### src/rtl/ma_stage_if.sv
// Data-memory port bundle for the memory-access stage.
// master: the stage issuing requests; slave: the memory answering them.
interface ma_stage_if;
    logic        dmem_req;
    logic        dmem_we;
    logic [31:0] dmem_addr;
    logic [3:0]  dmem_wstrb;
    logic [31:0] dmem_wdata;
    logic        dmem_ready;
    logic [31:0] dmem_rdata;

    modport master (
        output dmem_req, dmem_we, dmem_addr, dmem_wstrb, dmem_wdata,
        input  dmem_ready, dmem_rdata
    );

    modport slave (
        input  dmem_req, dmem_we, dmem_addr, dmem_wstrb, dmem_wdata,
        output dmem_ready, dmem_rdata
    );
endinterface

### src/rtl/ma_stage.sv
// Memory-access pipeline stage: runs loads/stores over a req/ready port, resolves conditional
// branches and feeds the MA/WB register. Stalls upstream while an access is outstanding.
// Optional feature: define MA_MISALIGN_TRAP_EN to add misalign_o and suppress misaligned
// half/word accesses instead of silently ignoring the low address bits.
module ma_stage #(
    parameter int unsigned TIMEOUT_CYC = 255
) (
    input  logic        clk,
    input  logic        reset,
    input  logic [31:0] ma_inst_i,
    input  logic [31:0] ma_pc_i,
    input  logic [31:0] ma_alu_out_i,
    input  logic [31:0] ma_rs2_data_i,
    input  logic        ma_branch_neq_i,
    input  logic        ma_branch_lt_i,
    ma_stage_if.master  dmem,
    output logic        stall_ma_o,
    output logic        branch_taken_o,
    output logic [31:0] branch_target_o,
    output logic [31:0] wb_inst_o,
    output logic [31:0] wb_pc_o,
    output logic [31:0] wb_data_o,
`ifdef MA_MISALIGN_TRAP_EN
    output logic        misalign_o,
`endif
    output logic        bus_err_o
);

    localparam logic [6:0] OpLoad   = 7'b0000011;
    localparam logic [6:0] OpStore  = 7'b0100011;
    localparam logic [6:0] OpBranch = 7'b1100011;
    localparam logic [7:0] CntLast  = 8'(TIMEOUT_CYC - 1);

    typedef enum logic [1:0] {StIdle, StReq, StDone} state_e;

    state_e      state_q, state_d;
    logic [7:0]  cnt_q, cnt_d;
    logic [31:0] rdata_q, rdata_d;
    logic        bus_err_q, bus_err_d;

    logic [6:0]  opcode;
    logic [2:0]  funct3;
    logic [1:0]  lane;
    logic        is_load, is_store, mem_op;
    logic [7:0]  ld_byte;
    logic [15:0] ld_half;
    logic [31:0] ld_data;

    assign opcode = ma_inst_i[6:0];
    assign funct3 = ma_inst_i[14:12];
    assign lane   = ma_alu_out_i[1:0];

    // Instruction class decode; unsupported funct3 under LOAD/STORE is a non-memory op
    always_comb begin
        is_load  = 1'b0;
        is_store = 1'b0;
        if (opcode == OpLoad) begin
            is_load = funct3 inside {3'b000, 3'b001, 3'b010, 3'b100, 3'b101};
        end
        if (opcode == OpStore) begin
            is_store = funct3 inside {3'b000, 3'b001, 3'b010};
        end
    end

`ifdef MA_MISALIGN_TRAP_EN
    logic misaligned;
    assign misaligned = (is_load | is_store) &
                        (((funct3[1:0] == 2'b01) & lane[0]) |
                         ((funct3[1:0] == 2'b10) & (lane != 2'b00)));
    assign mem_op     = (is_load | is_store) & ~misaligned;
    assign misalign_o = misaligned;
`else
    assign mem_op     = is_load | is_store;
`endif

    // Store byte enables and lane replication
    always_comb begin
        dmem.dmem_wstrb = 4'b1111;
        dmem.dmem_wdata = ma_rs2_data_i;
        case (funct3[1:0])
            2'b00: begin
                dmem.dmem_wstrb = 4'b0001 << lane;
                dmem.dmem_wdata = {4{ma_rs2_data_i[7:0]}};
            end
            2'b01: begin
                dmem.dmem_wstrb = lane[1] ? 4'b1100 : 4'b0011;
                dmem.dmem_wdata = {2{ma_rs2_data_i[15:0]}};
            end
            default: ;
        endcase
    end

    assign dmem.dmem_req  = (state_q == StReq);
    assign dmem.dmem_we   = is_store;
    assign dmem.dmem_addr = {ma_alu_out_i[31:2], 2'b00};

    // Extract and extend the load lane from the captured word
    always_comb begin
        ld_byte = rdata_q[8*lane +: 8];
        ld_half = lane[1] ? rdata_q[31:16] : rdata_q[15:0];
        case (funct3)
            3'b000:  ld_data = {{24{ld_byte[7]}}, ld_byte};
            3'b001:  ld_data = {{16{ld_half[15]}}, ld_half};
            3'b100:  ld_data = {24'h0, ld_byte};
            3'b101:  ld_data = {16'h0, ld_half};
            default: ld_data = rdata_q;
        endcase
    end

    // Write-back data and pass-through fields
    always_comb begin
        wb_data_o = is_load ? ld_data : ma_alu_out_i;
`ifdef MA_MISALIGN_TRAP_EN
        if (misaligned) begin
            wb_data_o = 32'h0;
        end
`endif
    end

    assign wb_inst_o = ma_inst_i;
    assign wb_pc_o   = ma_pc_i;

    // Branch resolution from EX comparison flags; purely combinational
    always_comb begin
        branch_taken_o = 1'b0;
        if (opcode == OpBranch) begin
            case (funct3)
                3'b000:         branch_taken_o = ~ma_branch_neq_i;
                3'b001:         branch_taken_o = ma_branch_neq_i;
                3'b100, 3'b110: branch_taken_o = ma_branch_lt_i;
                3'b101, 3'b111: branch_taken_o = ~ma_branch_lt_i;
                default:        branch_taken_o = 1'b0;
            endcase
        end
    end

    assign branch_target_o = ma_alu_out_i;
    assign bus_err_o       = bus_err_q;

    // Access FSM next-state, timeout counter and stall
    always_comb begin
        state_d    = state_q;
        cnt_d      = cnt_q;
        rdata_d    = rdata_q;
        bus_err_d  = 1'b0;
        stall_ma_o = 1'b0;
        unique case (state_q)
            StIdle: begin
                if (mem_op) begin
                    stall_ma_o = 1'b1;
                    state_d    = StReq;
                end
            end
            StReq: begin
                stall_ma_o = 1'b1;
                if (dmem.dmem_ready) begin
                    rdata_d = dmem.dmem_rdata;
                    cnt_d   = 8'h0;
                    state_d = StDone;
                end else if (cnt_q == CntLast) begin
                    // Abort: the load reads as zero and the error is flagged for one cycle
                    rdata_d   = 32'h0;
                    cnt_d     = 8'h0;
                    bus_err_d = 1'b1;
                    state_d   = StDone;
                end else begin
                    cnt_d = cnt_q + 8'h1;
                end
            end
            StDone: begin
                state_d = StIdle;
            end
            default: begin
                state_d = StIdle;
            end
        endcase
    end

    // State registers with synchronous reset
    always_ff @(posedge clk) begin
        if (reset) begin
            state_q   <= StIdle;
            cnt_q     <= 8'h0;
            rdata_q   <= 32'h0;
            bus_err_q <= 1'b0;
        end else begin
            state_q   <= state_d;
            cnt_q     <= cnt_d;
            rdata_q   <= rdata_d;
            bus_err_q <= bus_err_d;
        end
    end

endmodule
### src/flat_wrapper.sv
// flat-port wrapper written by rule: the top's interface ports become plain ports
module ma_stage_flat 
#(
    parameter int unsigned TIMEOUT_CYC = 255
)
  (clk, reset, ma_inst_i, ma_pc_i, ma_alu_out_i, ma_rs2_data_i, ma_branch_neq_i, ma_branch_lt_i, stall_ma_o, branch_taken_o, branch_target_o, wb_inst_o, wb_pc_o, wb_data_o, bus_err_o, dmem_dmem_req, dmem_dmem_we, dmem_dmem_addr, dmem_dmem_wstrb, dmem_dmem_wdata, dmem_dmem_ready, dmem_dmem_rdata);
  ma_stage_if dmem_i ();
  input  logic clk;
  input  logic reset;
  input  logic [31:0] ma_inst_i;
  input  logic [31:0] ma_pc_i;
  input  logic [31:0] ma_alu_out_i;
  input  logic [31:0] ma_rs2_data_i;
  input  logic ma_branch_neq_i;
  input  logic ma_branch_lt_i;
  output logic stall_ma_o;
  output logic branch_taken_o;
  output logic [31:0] branch_target_o;
  output logic [31:0] wb_inst_o;
  output logic [31:0] wb_pc_o;
  output logic [31:0] wb_data_o;
  output logic bus_err_o;
  output wire logic [$bits(dmem_i.dmem_req)-1:0] dmem_dmem_req;
  output wire logic [$bits(dmem_i.dmem_we)-1:0] dmem_dmem_we;
  output wire logic [$bits(dmem_i.dmem_addr)-1:0] dmem_dmem_addr;
  output wire logic [$bits(dmem_i.dmem_wstrb)-1:0] dmem_dmem_wstrb;
  output wire logic [$bits(dmem_i.dmem_wdata)-1:0] dmem_dmem_wdata;
  input wire logic [$bits(dmem_i.dmem_ready)-1:0] dmem_dmem_ready;
  input wire logic [$bits(dmem_i.dmem_rdata)-1:0] dmem_dmem_rdata;
  assign dmem_dmem_req = dmem_i.dmem_req;
  assign dmem_dmem_we = dmem_i.dmem_we;
  assign dmem_dmem_addr = dmem_i.dmem_addr;
  assign dmem_dmem_wstrb = dmem_i.dmem_wstrb;
  assign dmem_dmem_wdata = dmem_i.dmem_wdata;
  assign dmem_i.dmem_ready = dmem_dmem_ready;
  assign dmem_i.dmem_rdata = dmem_dmem_rdata;
  ma_stage #(.TIMEOUT_CYC(TIMEOUT_CYC)) u_core (.clk(clk), .reset(reset), .ma_inst_i(ma_inst_i), .ma_pc_i(ma_pc_i), .ma_alu_out_i(ma_alu_out_i), .ma_rs2_data_i(ma_rs2_data_i), .ma_branch_neq_i(ma_branch_neq_i), .ma_branch_lt_i(ma_branch_lt_i), .dmem(dmem_i), .stall_ma_o(stall_ma_o), .branch_taken_o(branch_taken_o), .branch_target_o(branch_target_o), .wb_inst_o(wb_inst_o), .wb_pc_o(wb_pc_o), .wb_data_o(wb_data_o), .bus_err_o(bus_err_o));
endmodule
### config.mk
export PLATFORM = asap7
export DESIGN_NAME = ma_stage_flat
export DESIGN_NICKNAME = d
export VERILOG_FILES = /design/src/rtl/ma_stage_if.sv /design/src/rtl/ma_stage.sv /design/src/flat_wrapper.sv
export SDC_FILE = /design/constraint.sdc
export NUM_CORES = 1
export LEC_CHECK = 0
export ABC_AREA = 1
export CAP_MARGIN = 5
export CORE_UTILIZATION = 55
export CORNER = TC
export CTS_CLUSTER_SIZE = 12
export DETAILED_ROUTE_END_ITERATION = 8
export DONT_BUFFER_PORTS = 1
export GPL_ROUTABILITY_DRIVEN = 0
export PLACE_DENSITY_LB_ADDON = 0.3
export SETUP_SLACK_MARGIN = 5.0
export SLEW_MARGIN = 20
export SYNTH_ARGS = -nofsm -noshare
export SYNTH_HDL_FRONTEND = slang
export SYNTH_SLANG_ARGS = --single-unit
### constraint.sdc
# times in ps, capacitances in fF
create_clock -name clk -period 340 [get_ports clk]
set_clock_uncertainty 5 [all_clocks]
set_input_delay 34 -clock clk [delete_from_list [all_inputs] [get_ports clk]]
set_output_delay 34 -clock clk [all_outputs]
set_load 1 [all_outputs]
; Word-level counts from Yosys, hierarchy flattened
; Index checks and enable logic that the tools add are counted.
[word_totals]
ff_bits = 43
input_bits = 165
output_inout_bits = 201
word_cells = 57
[op_classes]
n_addsub = 1
eq_ne = 14
shifts = 2
muxes = 21
bitwise = 4
n_reduce_logical = 11
[op_table]
columns = cell, n
row1 = case mux 32 bit (4 select lines), 1
row2 = two-way mux 32 bit, 3
row3 = case mux 32 bit (2 select lines), 1
row4 = indexed part select 32 x 6 -> 8 bit, 1
row5 = two-way mux 16 bit, 1
row6 = two-way mux 8 bit, 2
row7 = "equality test 3 bit, second input constant", 4
row8 = "adder 8 x 1 -> 8 bit, second input constant", 1
row9 = "equality test 8 bit, second input constant", 1
row10 = case mux 4 bit (2 select lines), 1
row11 = "equality test 7 x 2 -> 1 bit, second input constant", 1
row12 = "equality test 7 x 6 -> 1 bit, second input constant", 1
row13 = "equality test 7 bit, second input constant", 1
row14 = two-way mux 2 bit, 3
row15 = two-way mux 1 bit, 5
row16 = nonzero test 5 bit, 1
row17 = "equality test 2 x 1 -> 1 bit, second input constant", 2
row18 = zero test 2 bit, 2
row19 = two-way mux 4 bit, 1
row20 = case mux 1 bit (4 select lines), 1
row21 = case mux 2 bit (2 select lines), 1
row22 = AND reduction 2 bit, 2
row23 = OR reduction 2 bit, 2
row24 = "<< shifter 1 x 2 -> 4 bit, first input constant", 1
row25 = other kinds (11), 13

; Longest topological paths before layout
; Gate-level depths: netlist (run 1).
[depth]
depth_word = 6
depth_mapped = 9
mapped_depth_nobuf = 7

; Worst setup path after synthesis (run 1)
; OpenSTA, ideal clock, no wires.
[synth_timing]
kind = reg-to-output
from = register u_core.rdata_q[31]
to = output wb_data_o[21]
t_arrival_ps = 241.3
required_time_ps = 301.0
setup_slack_ps = 59.7
stages_incl_launch_ff = 7
n_path_buf = 1
cell_sequence = DFFHQNx1 -> NOR2x1 -> OAI21x1 -> OAI21x1 -> AOI21x1 -> BUFx6f -> AOI21x1
[synth_between]
elab_chain_len = 3
word_cells_on_any_way = 4
classes_between = shift: 1 / mux: 3
[synth_lines]
columns = item, line_no
row1 = "start, declared", ma_stage.sv:38  ; logic [31:0] rdata_q, rdata_d;
row2 = "start signal, assigned", ma_stage.sv:189  ; rdata_q <= rdata_d;
row3 = indexed part select 32 x 6 -> 8 bit / two-way mux 16 bit (equally long branches), "ma_stage.sv:99, ma_stage.sv:100"
row4 = case mux 32 bit (4 select lines) *, ma_stage.sv:101  ; case (funct3)
row5 = two-way mux 32 bit *, ma_stage.sv:112  ; wb_data_o = is_load ? ld_data : ma_alu_out_i;
row6 = "end, declared", flat_wrapper.sv:21  ; output logic [31:0] wb_data_o;
; Every way passes the cells marked *; elsewhere a longest branch is shown, timed or not.

; Worst setup path in the final report (run 1)
[layout_timing]
from = register u_core.state_q[0]
to = output dmem_dmem_req
[layout_between]
elab_chain_len = 1
[layout_lines]
columns = item, line_no
row1 = "start, declared", ma_stage.sv:36  ; state_e state_q, state_d;
row2 = "start signal, assigned", ma_stage.sv:182  ; state_q <= StIdle;
row3 = "start signal, assigned", ma_stage.sv:187  ; state_q <= state_d;
row4 = equality test 2 x 1 -> 1 bit, ma_stage.sv:93  ; assign dmem.dmem_req = (state_q == StReq);
row5 = "end, declared", flat_wrapper.sv:23  ; output wire logic [$bits(dmem_i.dmem_req)-1:0] dmem_dmem_req;
; Every way passes these cells.

==> results of run 1 <==
-- layout by cell type, fill, tap and decap left out, types with 2 or more instances in the layout --
master	instances
AND4x1	2
AND2x2	20
TIELOx1	2
AO21x1	27
NAND2x1	21
XOR2x2	2
BUFx2	35
AOI21x1	49
OAI21x1	50
INVx3	2
NOR3x1	4
NOR2x1	54
DFFHQNx1	43
OR4x1	32
INVx1	71
AND3x1	8
BUFx6f	2
OR2x2	3
BUFx4	5
AO221x1	8
OR3x1	6
OA21x2	26
BUFx3	12
NAND3x1	8
AOI22x1	5
-- worst paths after layout --
| path | startpoint | to | slack, ps | depth (start not counted) |
|---|---|---|---|---|
| worst max-delay path | u_core.state_q[0] | dmem_dmem_req | 37 | 4 |
| worst min-delay path | dmem_dmem_rdata[24] | u_core.rdata_q[24] | 0.6 | 4 |
| worst max register to register | u_core.cnt_q[3] | u_core.rdata_q[20] | 54 | 7 |
| worst min register to register | u_core.rdata_q[6] | u_core.rdata_q[6] | 47 | 1 |
-- flip-flops by register name, indices dropped and copies added, names as in the netlist --
signal / flops
u_core.rdata_q: 32
u_core.cnt_q: 8
u_core.state_q: 2
u_core.bus_err_o: 1
-- cells by family (layout without fill, tap and decap cells) --
| kind of cell | Yosys count | in the layout |
|---|---|---|
| buffers and inverters | 245 | 130 |
| other | 1 | 2 |
| xor gates and xnor gates | 3 | 3 |
| AOI/OAI and AO/OA | 170 | 170 |
| and+or+nand+nor | 158 | 158 |
| DFF | 43 | 43 |
-- cell type report --
type                    instances  area [um2]  share of cell area, %
tie cells                       2     0.08748                 0.1510
multi-input cells             331       34.80                  60.07
repair buffers                 49       3.893                  6.719
clock inverters                 2      0.1458                 0.2516
flip-flops and latches         43       12.54                  21.64
inverters                      73       3.251                  5.611
well taps                      78       2.274                  3.926
clock buffers                   6      0.9477                  1.636
-- metal layers --
layer  part of all wire (%)  routed length (um)  vias to the layer above  global-route usage [%]
M6                     0.84                  13                        0                  0.9590
M5                      9.1                 141                       30                   4.337
M4                       16                 242                      255                   6.860
M2                       34                 523                     2230                   23.53
M3                       41                 635                      401                   19.38
M7                        0                   0                        -                       0
M1                        -                   -                     1670                       -
-- metrics by stage --
stage          utilization, %  total power, mW  setup WS (ps)  hold WS, ps
2_1_floorplan               -           0.2447          59.67        44.64
3_3_place_gp            48.02           0.2127          57.85        28.42
3_5_place_dp            48.02           0.2130          51.43        29.29
4_1_cts                 51.46           0.3264          36.82       0.5804
5_1_grt                 51.46           0.3340          23.60       0.4495
6_report                51.46           0.3252          36.71       0.5656
-- timing repair --
action	4_1_cts	5_1_grt
setup buffers	2	0
setup endpoints to repair	16	0
hold buffers	35	0
hold endpoints to repair	38	0
-- critical path: stages (launching register included) --
cell and delay [ps]:
DFFHQNx1 69, INVx1 19, NAND2x1 48, INVx1 40
BUFx3 30
-- power by group --
part	internal [mW]	switching (mW)
combinational	0.0271	0.0384
clock	0.0583	0.0516
sequential	0.149	0.000491
==> results_dict.tcl, run 1 <==
set metrics [dict create \
    dp_hpwl_mm 1.270 \
    path_class "reg -> out" \
    cts_buffer_depth 2 \
    cp.required_ps 301 \
    wl_per_cell_um 2.664 \
    final_cells 584 \
    worstMarginPinSlew_ps 198.8 \
    cts_sinks 43 \
    grt_max_degree 36 \
    p_leak_nw 49.24 \
    placement.io_buffers 0 \
    coreArea_um2 112.6 \
    synth.area.top_cells "DFFHQNx1 (20%), BUFx2 (19%), OAI21x1 (9.2%)" \
    ys_seq_area_share_pct 19.76 \
    vias 4586 \
    peakVddDrop_mv 2.128 \
    postLayoutCellArea_um2 57.94 \
    synthTopCellsByCount "BUFx2 (163), INVx1 (71), NOR2x1 (54)" \
    ys_warn_count 1 \
    period_needed_ps 303.3 \
    die_w_um 12.74 \
    htreeDepth 2 \
    clk_pin_slew_ps 27 \
    drc_errors 0 \
    hp-class "in -> reg" \
    syn_to_final_growth_pct -8.685 \
    rows 39 \
    synth_flop_cell "DFFHQNx1" \
    grtUsageTotal_pct 11.02 \
    synthAdderAreaFrac_pct 0 \
    cts_tree "done" \
    dp_cells 539 \
    synthXorXnorAreaFrac_pct 0.7583 \
    setup_viol_count_final 0 \
    yosys.area.top_type "DFFHQNx1" \
    grt_pass1_vias 4309 \
    cts_buffers 5 \
    synthSimpleGateAreaFrac_pct 23.94 \
    insertion_delay_ps 57 \
    start_util_pct 56.36 \
    async_flop_share_pct 0 \
    hold_violations 0 \
    overflow 0 \
    synth.avg_cell_area_um2 0.1023 \
    ys_types 32 \
    wl_mm 1.556 \
    slew_headroom_pct 37.86 \
    period_share_pct 89.20 \
    synth_cells 620 \
    status "complete, no violations" \
    crit_arrival_ps 264 \
    fmax_ghz 3.297 \
    ys_seq_elements 43 \
    cts_root_buf "BUFx4" \
    worstPathMaxFanout 10 \
    drive_gt1_share_pct 22.33 \
    nFillCells 619 \
    drt_iter0_drc 64 \
    synth_compound_area_share_pct 30.15 \
    die_y_um 12.74 \
    worst_setup_path_end_kind "primary output" \
    dpl_cell_area_um2 54.06 \
    cts_resized 0 \
    power.density_mw_per_mm2 5613 \
    drv_cap 0 \
    io_pins 366 \
    netlist_area_um2 63.45 \
    rsz0062_at_grt "no" \
    diodes 0 \
    grt_pass1_wl_mm 2.312 \
    dieArea_um2 162.3 \
    nets 670 \
    tns_ps 0 \
    dr.pass1.iters 4 \
    slew_viol_final 0 \
    yosysMostFrequentCell "BUFx2" \
    antenna_left 0 \
    viasPerCell 7.853 \
    synth_comb_area_leader "compound AO/OA/AOI/OAI gates" \
    critPathLaunchType "register" \
    synth_top_area_share_pct 19.76 \
]
(Power assumes the default switching activity.)
==> run 2, diff against run 1 <==
CORE_UTILIZATION = 58   (was 55)
HOLD_SLACK_MARGIN = 6.0   (was unset)
REMOVE_ABC_BUFFERS = 1   (was unset)
==> results_dict.tcl, run 2 (synthesis gave the netlist of run 1 again) <==
set metrics [dict create \
    status "complete, no violations" \
    hp-class "in -> reg" \
    top_regs "u_core.rdata_q (32), u_core.cnt_q (8), u_core.state_q (2)" \
    drt_iter0_drc 58 \
    fmax_ghz 3.311 \
    period_needed_ps 302.0 \
    worstMarginPinSlew_ps 240.5 \
    grt_pass1_vias 4541 \
    antenna_left 0 \
    coreArea_um2 106.9 \
    slew_viol_final 0 \
    grt.m2_usage_pct 23.40 \
    cts_buffers 5 \
    htreeDepth 2 \
    dp_cells 538 \
    syn_to_final_growth_pct -5.560 \
    cts_tree "done" \
    dp_hpwl_mm 2.011 \
    crit_arrival_ps 263 \
    cts_root_buf "BUFx2" \
    slew_headroom_pct 24.83 \
    peakVddDrop_mv 1.959 \
    critPathLaunchType "register" \
    worstPathMaxFanout 7 \
    grt_pass1_wl_mm 3.171 \
    wl_mm 2.387 \
    hold_violations 0 \
    vias 4919 \
    cp.required_ps 301 \
    insertion_delay_ps 56 \
    cts_buffer_depth 2 \
    drive_gt1_share_pct 27.09 \
    m4_usage_pct 9.660 \
    layout_common_cells "BUFx2 (74), INVx1 (71), NOR2x1 (54)" \
    period_share_pct 88.82 \
    worst_setup_path_end_kind "primary output" \
    rsz0062_at_grt "no" \
    rows 38 \
    dieArea_um2 155.2 \
    largest_register_ffs 32 \
    power.density_mw_per_mm2 5027 \
    diodes 0 \
    die_y_um 12.46 \
    post-route-util_pct 56.04 \
    drc_errors 0 \
    grt_use_m3_pct 23.46 \
    nets 703 \
    final_common_cell "BUFx2" \
    start_util_pct 59.34 \
    cts_sinks 43 \
    setup_viol_count_final 0 \
    wl_per_cell_um 3.881 \
    path_class "reg -> out" \
    io_pins 366 \
    grtUsageTotal_pct 18.21 \
    drv_cap 0 \
    placement.io_buffers 0 \
    top_register "u_core.rdata_q" \
    final_cells 615 \
    dr.pass1.iters 4 \
    overflow 0 \
    grt_max_degree 53 \
    clk_pin_slew_ps 38 \
    viasPerCell 7.998 \
    grt-busiest-layer "M5" \
    die_w_um 12.46 \
    p_leak_nw 50.97 \
]
run 2: cell types whose count changed in the layout (fill, tap and decap cells not counted):
cell / before / now
BUFx4: 5 / 0
INVx3: 2 / 0
BUFx3: 12 / 11
BUFx24: 1 / 0
BUFx6f: 2 / 3
BUFx4f: 0 / 2
BUFx2: 35 / 74
run 2: worst paths after layout:
kind,from,endpoint,slack (ps),cells after the start
worst max register to register,u_core.cnt_q[3],u_core.rdata_q[21],52,7
worst max-delay path,u_core.rdata_q[31],wb_data_o[21],38,6
worst min register to register,u_core.rdata_q[5],u_core.rdata_q[5],45,1
worst min-delay path,ma_inst_i[5],u_core.state_q[0],9,4
run 2: report_power, final:
group	total (mW)	internal, mW	switching, mW
Sequential	0.149	0.149	0.000435
Combinational	0.0741	0.0319	0.0422
Clock	0.0779	0.0284	0.0495
Total	0.301	0.209	0.0921
run 2: timing repair:
| action | CTS | global route |
|---|---|---|
| endpoints found under the setup margin | 9 | 0 |
| endpoints found under the hold margin | 38 | 0 |
| setup buffers | 1 | 0 |
| hold buffers | 68 | 0 |
| resized for setup | 0 | 0 |
run 2: per-stage QoR:
| stage | hold slack, ps | power, mW | worst slack [ps] | instance area [um2] | TNS [ps] |
|---|---|---|---|---|---|
| floorplan | 23.71 | 0.2049 | -70.49 | 50.68 | -3694 |
| global placement | 29.67 | 0.2141 | 51.25 | 54.00 | 0 |
| detailed placement | 29.93 | 0.2149 | 59.67 | 54.15 | 0 |
| CTS | 8.229 | 0.3013 | 39.85 | 59.92 | 0 |
| global route | 8.055 | 0.3093 | 24.67 | 59.92 | 0 |
| finish | 8.530 | 0.3012 | 38.01 | 59.92 | 0 |
run 2: per-layer routing:
layer / vias to the layer above / wire [um]
M7: - / 3
M6: 40 / 135
M5: 126 / 727
M4: 221 / 325
M3: 418 / 691
M2: 2378 / 503
M1: 1736 / -
run 2: layout make-up:
| cell class | count | area (um2) |
|---|---|---|
| Sequential cell | 43 | 12.54 |
| Multi-Input combinational cell | 331 | 34.80 |
| Inverter | 73 | 3.251 |
| Tie cell | 2 | 0.08748 |
| Clock buffer | 8 | 0.6707 |
| Timing Repair Buffer | 82 | 6.357 |
| Fill cell | 599 | 47.01 |
| Tap cell | 76 | 2.216 |
run 2: worst max-delay path, cell delays in order (launching register included):
cell      delay (ps)
DFFHQNx1          75
NAND2x1           26
OAI21x1           20
NOR3x1            16
AOI21x1           18
BUFx6f            30
AOI21x1           16
==> run 3, diff against run 2 <==
ABC_AREA = unset   (was 1)
CORE_AREA = 1 1 11.6 11.8   (was unset)
CORE_UTILIZATION = unset   (was 58)
DIE_AREA = 0 0 12.6 12.8   (was unset)
==> results_dict.tcl, run 3 <==
set metrics [dict create \
    rr_worst_depth 6 \
    ys_seq_elements 43 \
    rows 39 \
    drc_errors 0 \
    cts_buffers 5 \
    clk_pin_slew_ps 36 \
    viasPerCell 7.821 \
    wl_mm 1.798 \
    slowest_delay_ps 68 \
    top_regs "u_core.rdata_q (32), u_core.cnt_q (8), u_core.state_q (2)" \
    worstMarginPinSlew_ps 117.1 \
    multiInputGateArea_um2 28.65 \
    fmax_ghz 3.076 \
    drive_gt1_share_pct 44.83 \
    crit_arrival_ps 286 \
    top_register "u_core.rdata_q" \
    insertion_delay_ps 55 \
    cts_sinks 43 \
    htreeDepth 2 \
    overflow 0 \
    r2r-end "u_core.rdata_q[28]" \
    synth.area.top_cells "DFFHQNx1 (22%), BUFx2 (20%), AND2x2 (8.4%)" \
    grt_max_degree 45 \
    peakVddDrop_mv 1.757 \
    drt_iter0_drc 86 \
    die_w_um 12.60 \
    dp_hpwl_mm 1.368 \
    async_flop_share_pct 0 \
    final_common_cell "BUFx2" \
    postLayoutCellArea_um2 54.91 \
    tns_ps 0 \
    dr.pass1.iters 4 \
    dieArea_um2 161.3 \
    path_class "reg -> out" \
    nFillCells 598 \
    ys_warn_count 1 \
    cpMostUsedCell "OA211x2" \
    power.density_mw_per_mm2 5319 \
    grt_pass1_wl_mm 2.530 \
    diodes 0 \
    drv_cap 0 \
    synth_flop_cell "DFFHQNx1" \
    worst_setup_path_end_kind "primary output" \
    layout_common_cells "BUFx2 (107), INVx1 (54), AND2x2 (54)" \
    cp.required_ps 301 \
    largest_register_ffs 32 \
    total_power_mw 0.2921 \
    reg2reg_slack_ps 29 \
    yosys.area.top_type "DFFHQNx1" \
    dpl_cell_area_um2 46.39 \
    ys_seq_area_share_pct 22.25 \
    ff_latch_area_um2 12.54 \
    yosysMostFrequentCell "BUFx2" \
    vias 4466 \
    synth.avg_cell_area_um2 0.1044 \
    crit_chain "NAND2x2 > OA211x2 > OA21x2 > OA211x2 > OR3x1" \
    synth_cells 540 \
    holdPathEnd "u_core.bus_err_o" \
    cts_tree "done" \
    worstPathMaxFanout 8 \
    critPathTopFamily "compound AO/OA/AOI/OAI gates" \
    grtUsageTotal_pct 12.94 \
    wl_per_cell_um 3.149 \
    slew_headroom_pct 63.40 \
    cts_buffer_depth 2 \
    p_leak_nw 49.09 \
    crit_buf_inv 0 \
    setup_viol_count_final 0 \
    slew_viol_final 0 \
    cts_root_buf "BUFx2" \
    placement.io_buffers 0 \
    io_pins 366 \
    hold_depth 4 \
    netlist_area_um2 56.35 \
    critPathLaunchType "register" \
    period_needed_ps 325.1 \
    antenna_left 0 \
    r2r_start "u_core.cnt_q[0]" \
    post-route-util_pct 49.52 \
    coreArea_um2 110.9 \
    syn_to_final_growth_pct -2.562 \
    status "complete, no violations" \
    slowest_stage "DFFHQNx1" \
    hp-class "in -> reg" \
    worstHoldStart "dmem_dmem_ready" \
    synthTopCellsByCount "BUFx2 (156), AND2x2 (54), INVx1 (54)" \
    start_util_pct 50.82 \
    ys_types 35 \
    period_share_pct 95.62 \
    nets 658 \
    synth_top_area_share_pct 22.25 \
    die_y_um 12.80 \
    hold_violations 0 \
    rsz0062_at_grt "no" \
    grt_pass1_vias 4228 \
]
==> run 3: cell count changes after synthesis, sizes merged, moves of 12 or more <==
cell	delta
NOR2	-49
AOI21	-47
OAI21	-45
AND2	+34
AO22	+32
OR4	-30
AO21	+22
INV	-19
OR3	+18
AND3	+16
OA21	-16
NAND2	-13
OA22	+12
==> run 3: metrics by stage <==
step / hold WS, ps / instances / setup slack (ps)
global route: 9.322 / 571 / 6.197
CTS: 4.577 / 567 / 11.33
finish: 10.64 / 571 / 14.88
detailed placement: 35.81 / 458 / 53.19
floorplan: 35.62 / 373 / 35.03
global placement: 35.69 / 458 / 59.87
==> run 3: cells by family (layout without fill, tap and decap cells) <==
logic type	Yosys count	after routing	share of synthesized area, %
AOI/OAI and AO/OA	133	134	27.19
xor gates and xnor gates	5	5	1.423
buffers and inverters	222	173	27.06
DFF	43	43	22.25
other	1	2	0.07762
and+or+nand+nor	136	136	21.99
==> run 3: cell type report <==
type | count | share of cell area [%]
Tie cell | 2 | 0.1593
Inverter | 54 | 4.302
Clock buffer | 7 | 1.248
Sequential cell | 43 | 22.84
Tap cell | 78 | 4.142
Timing Repair Buffer | 112 | 15.14
Multi-Input combinational cell | 275 | 52.18
==> run 3: worst max path at each step <==
| stage | from | endpoint | slack [ps] | depth (start not counted) |
|---|---|---|---|---|
| global route | u_core.rdata_q[31] | wb_data_o[17] | 6 | 5 |
| CTS | u_core.rdata_q[23] | wb_data_o[15] | 11 | 5 |
| detailed placement | u_core.cnt_q[0] | u_core.rdata_q[22] | 53 | 5 |
| floorplan | ma_inst_i[1] | wb_data_o[16] | 35 | 5 |
| global placement | u_core.cnt_q[0] | u_core.rdata_q[6] | 60 | 5 |
| finish | u_core.rdata_q[31] | wb_data_o[18] | 15 | 5 |
==> run 3: routing by layer <==
layer	wire, um	track usage [%]
M7	0	0
M3	679	21.61
M6	46	3.376
M4	359	11.46
M5	168	6.728
M2	542	23.01
==> run 3: timing repair <==
action,in CTS,in global routing
cloned,1,0
endpoints found under the setup margin,16,20
resized for setup,0,1
hold endpoints to repair,37,1
pin swaps,1,0
hold buffers,101,1
setup buffers,0,3
==> run 3: tightest hold or removal path: cells and delay by family <==
kind,cells,cell delay (ps)
buf+inv,3,38
simple gates,1,17
==> run 3: power breakdown <==
part	total (mW)	leakage, nW	internal (mW)	switching, mW
clock	0.0797	0.784	0.0326	0.0471
combinational	0.0635	38.9	0.0360	0.0275
sequential	0.149	9.40	0.149	0.000207
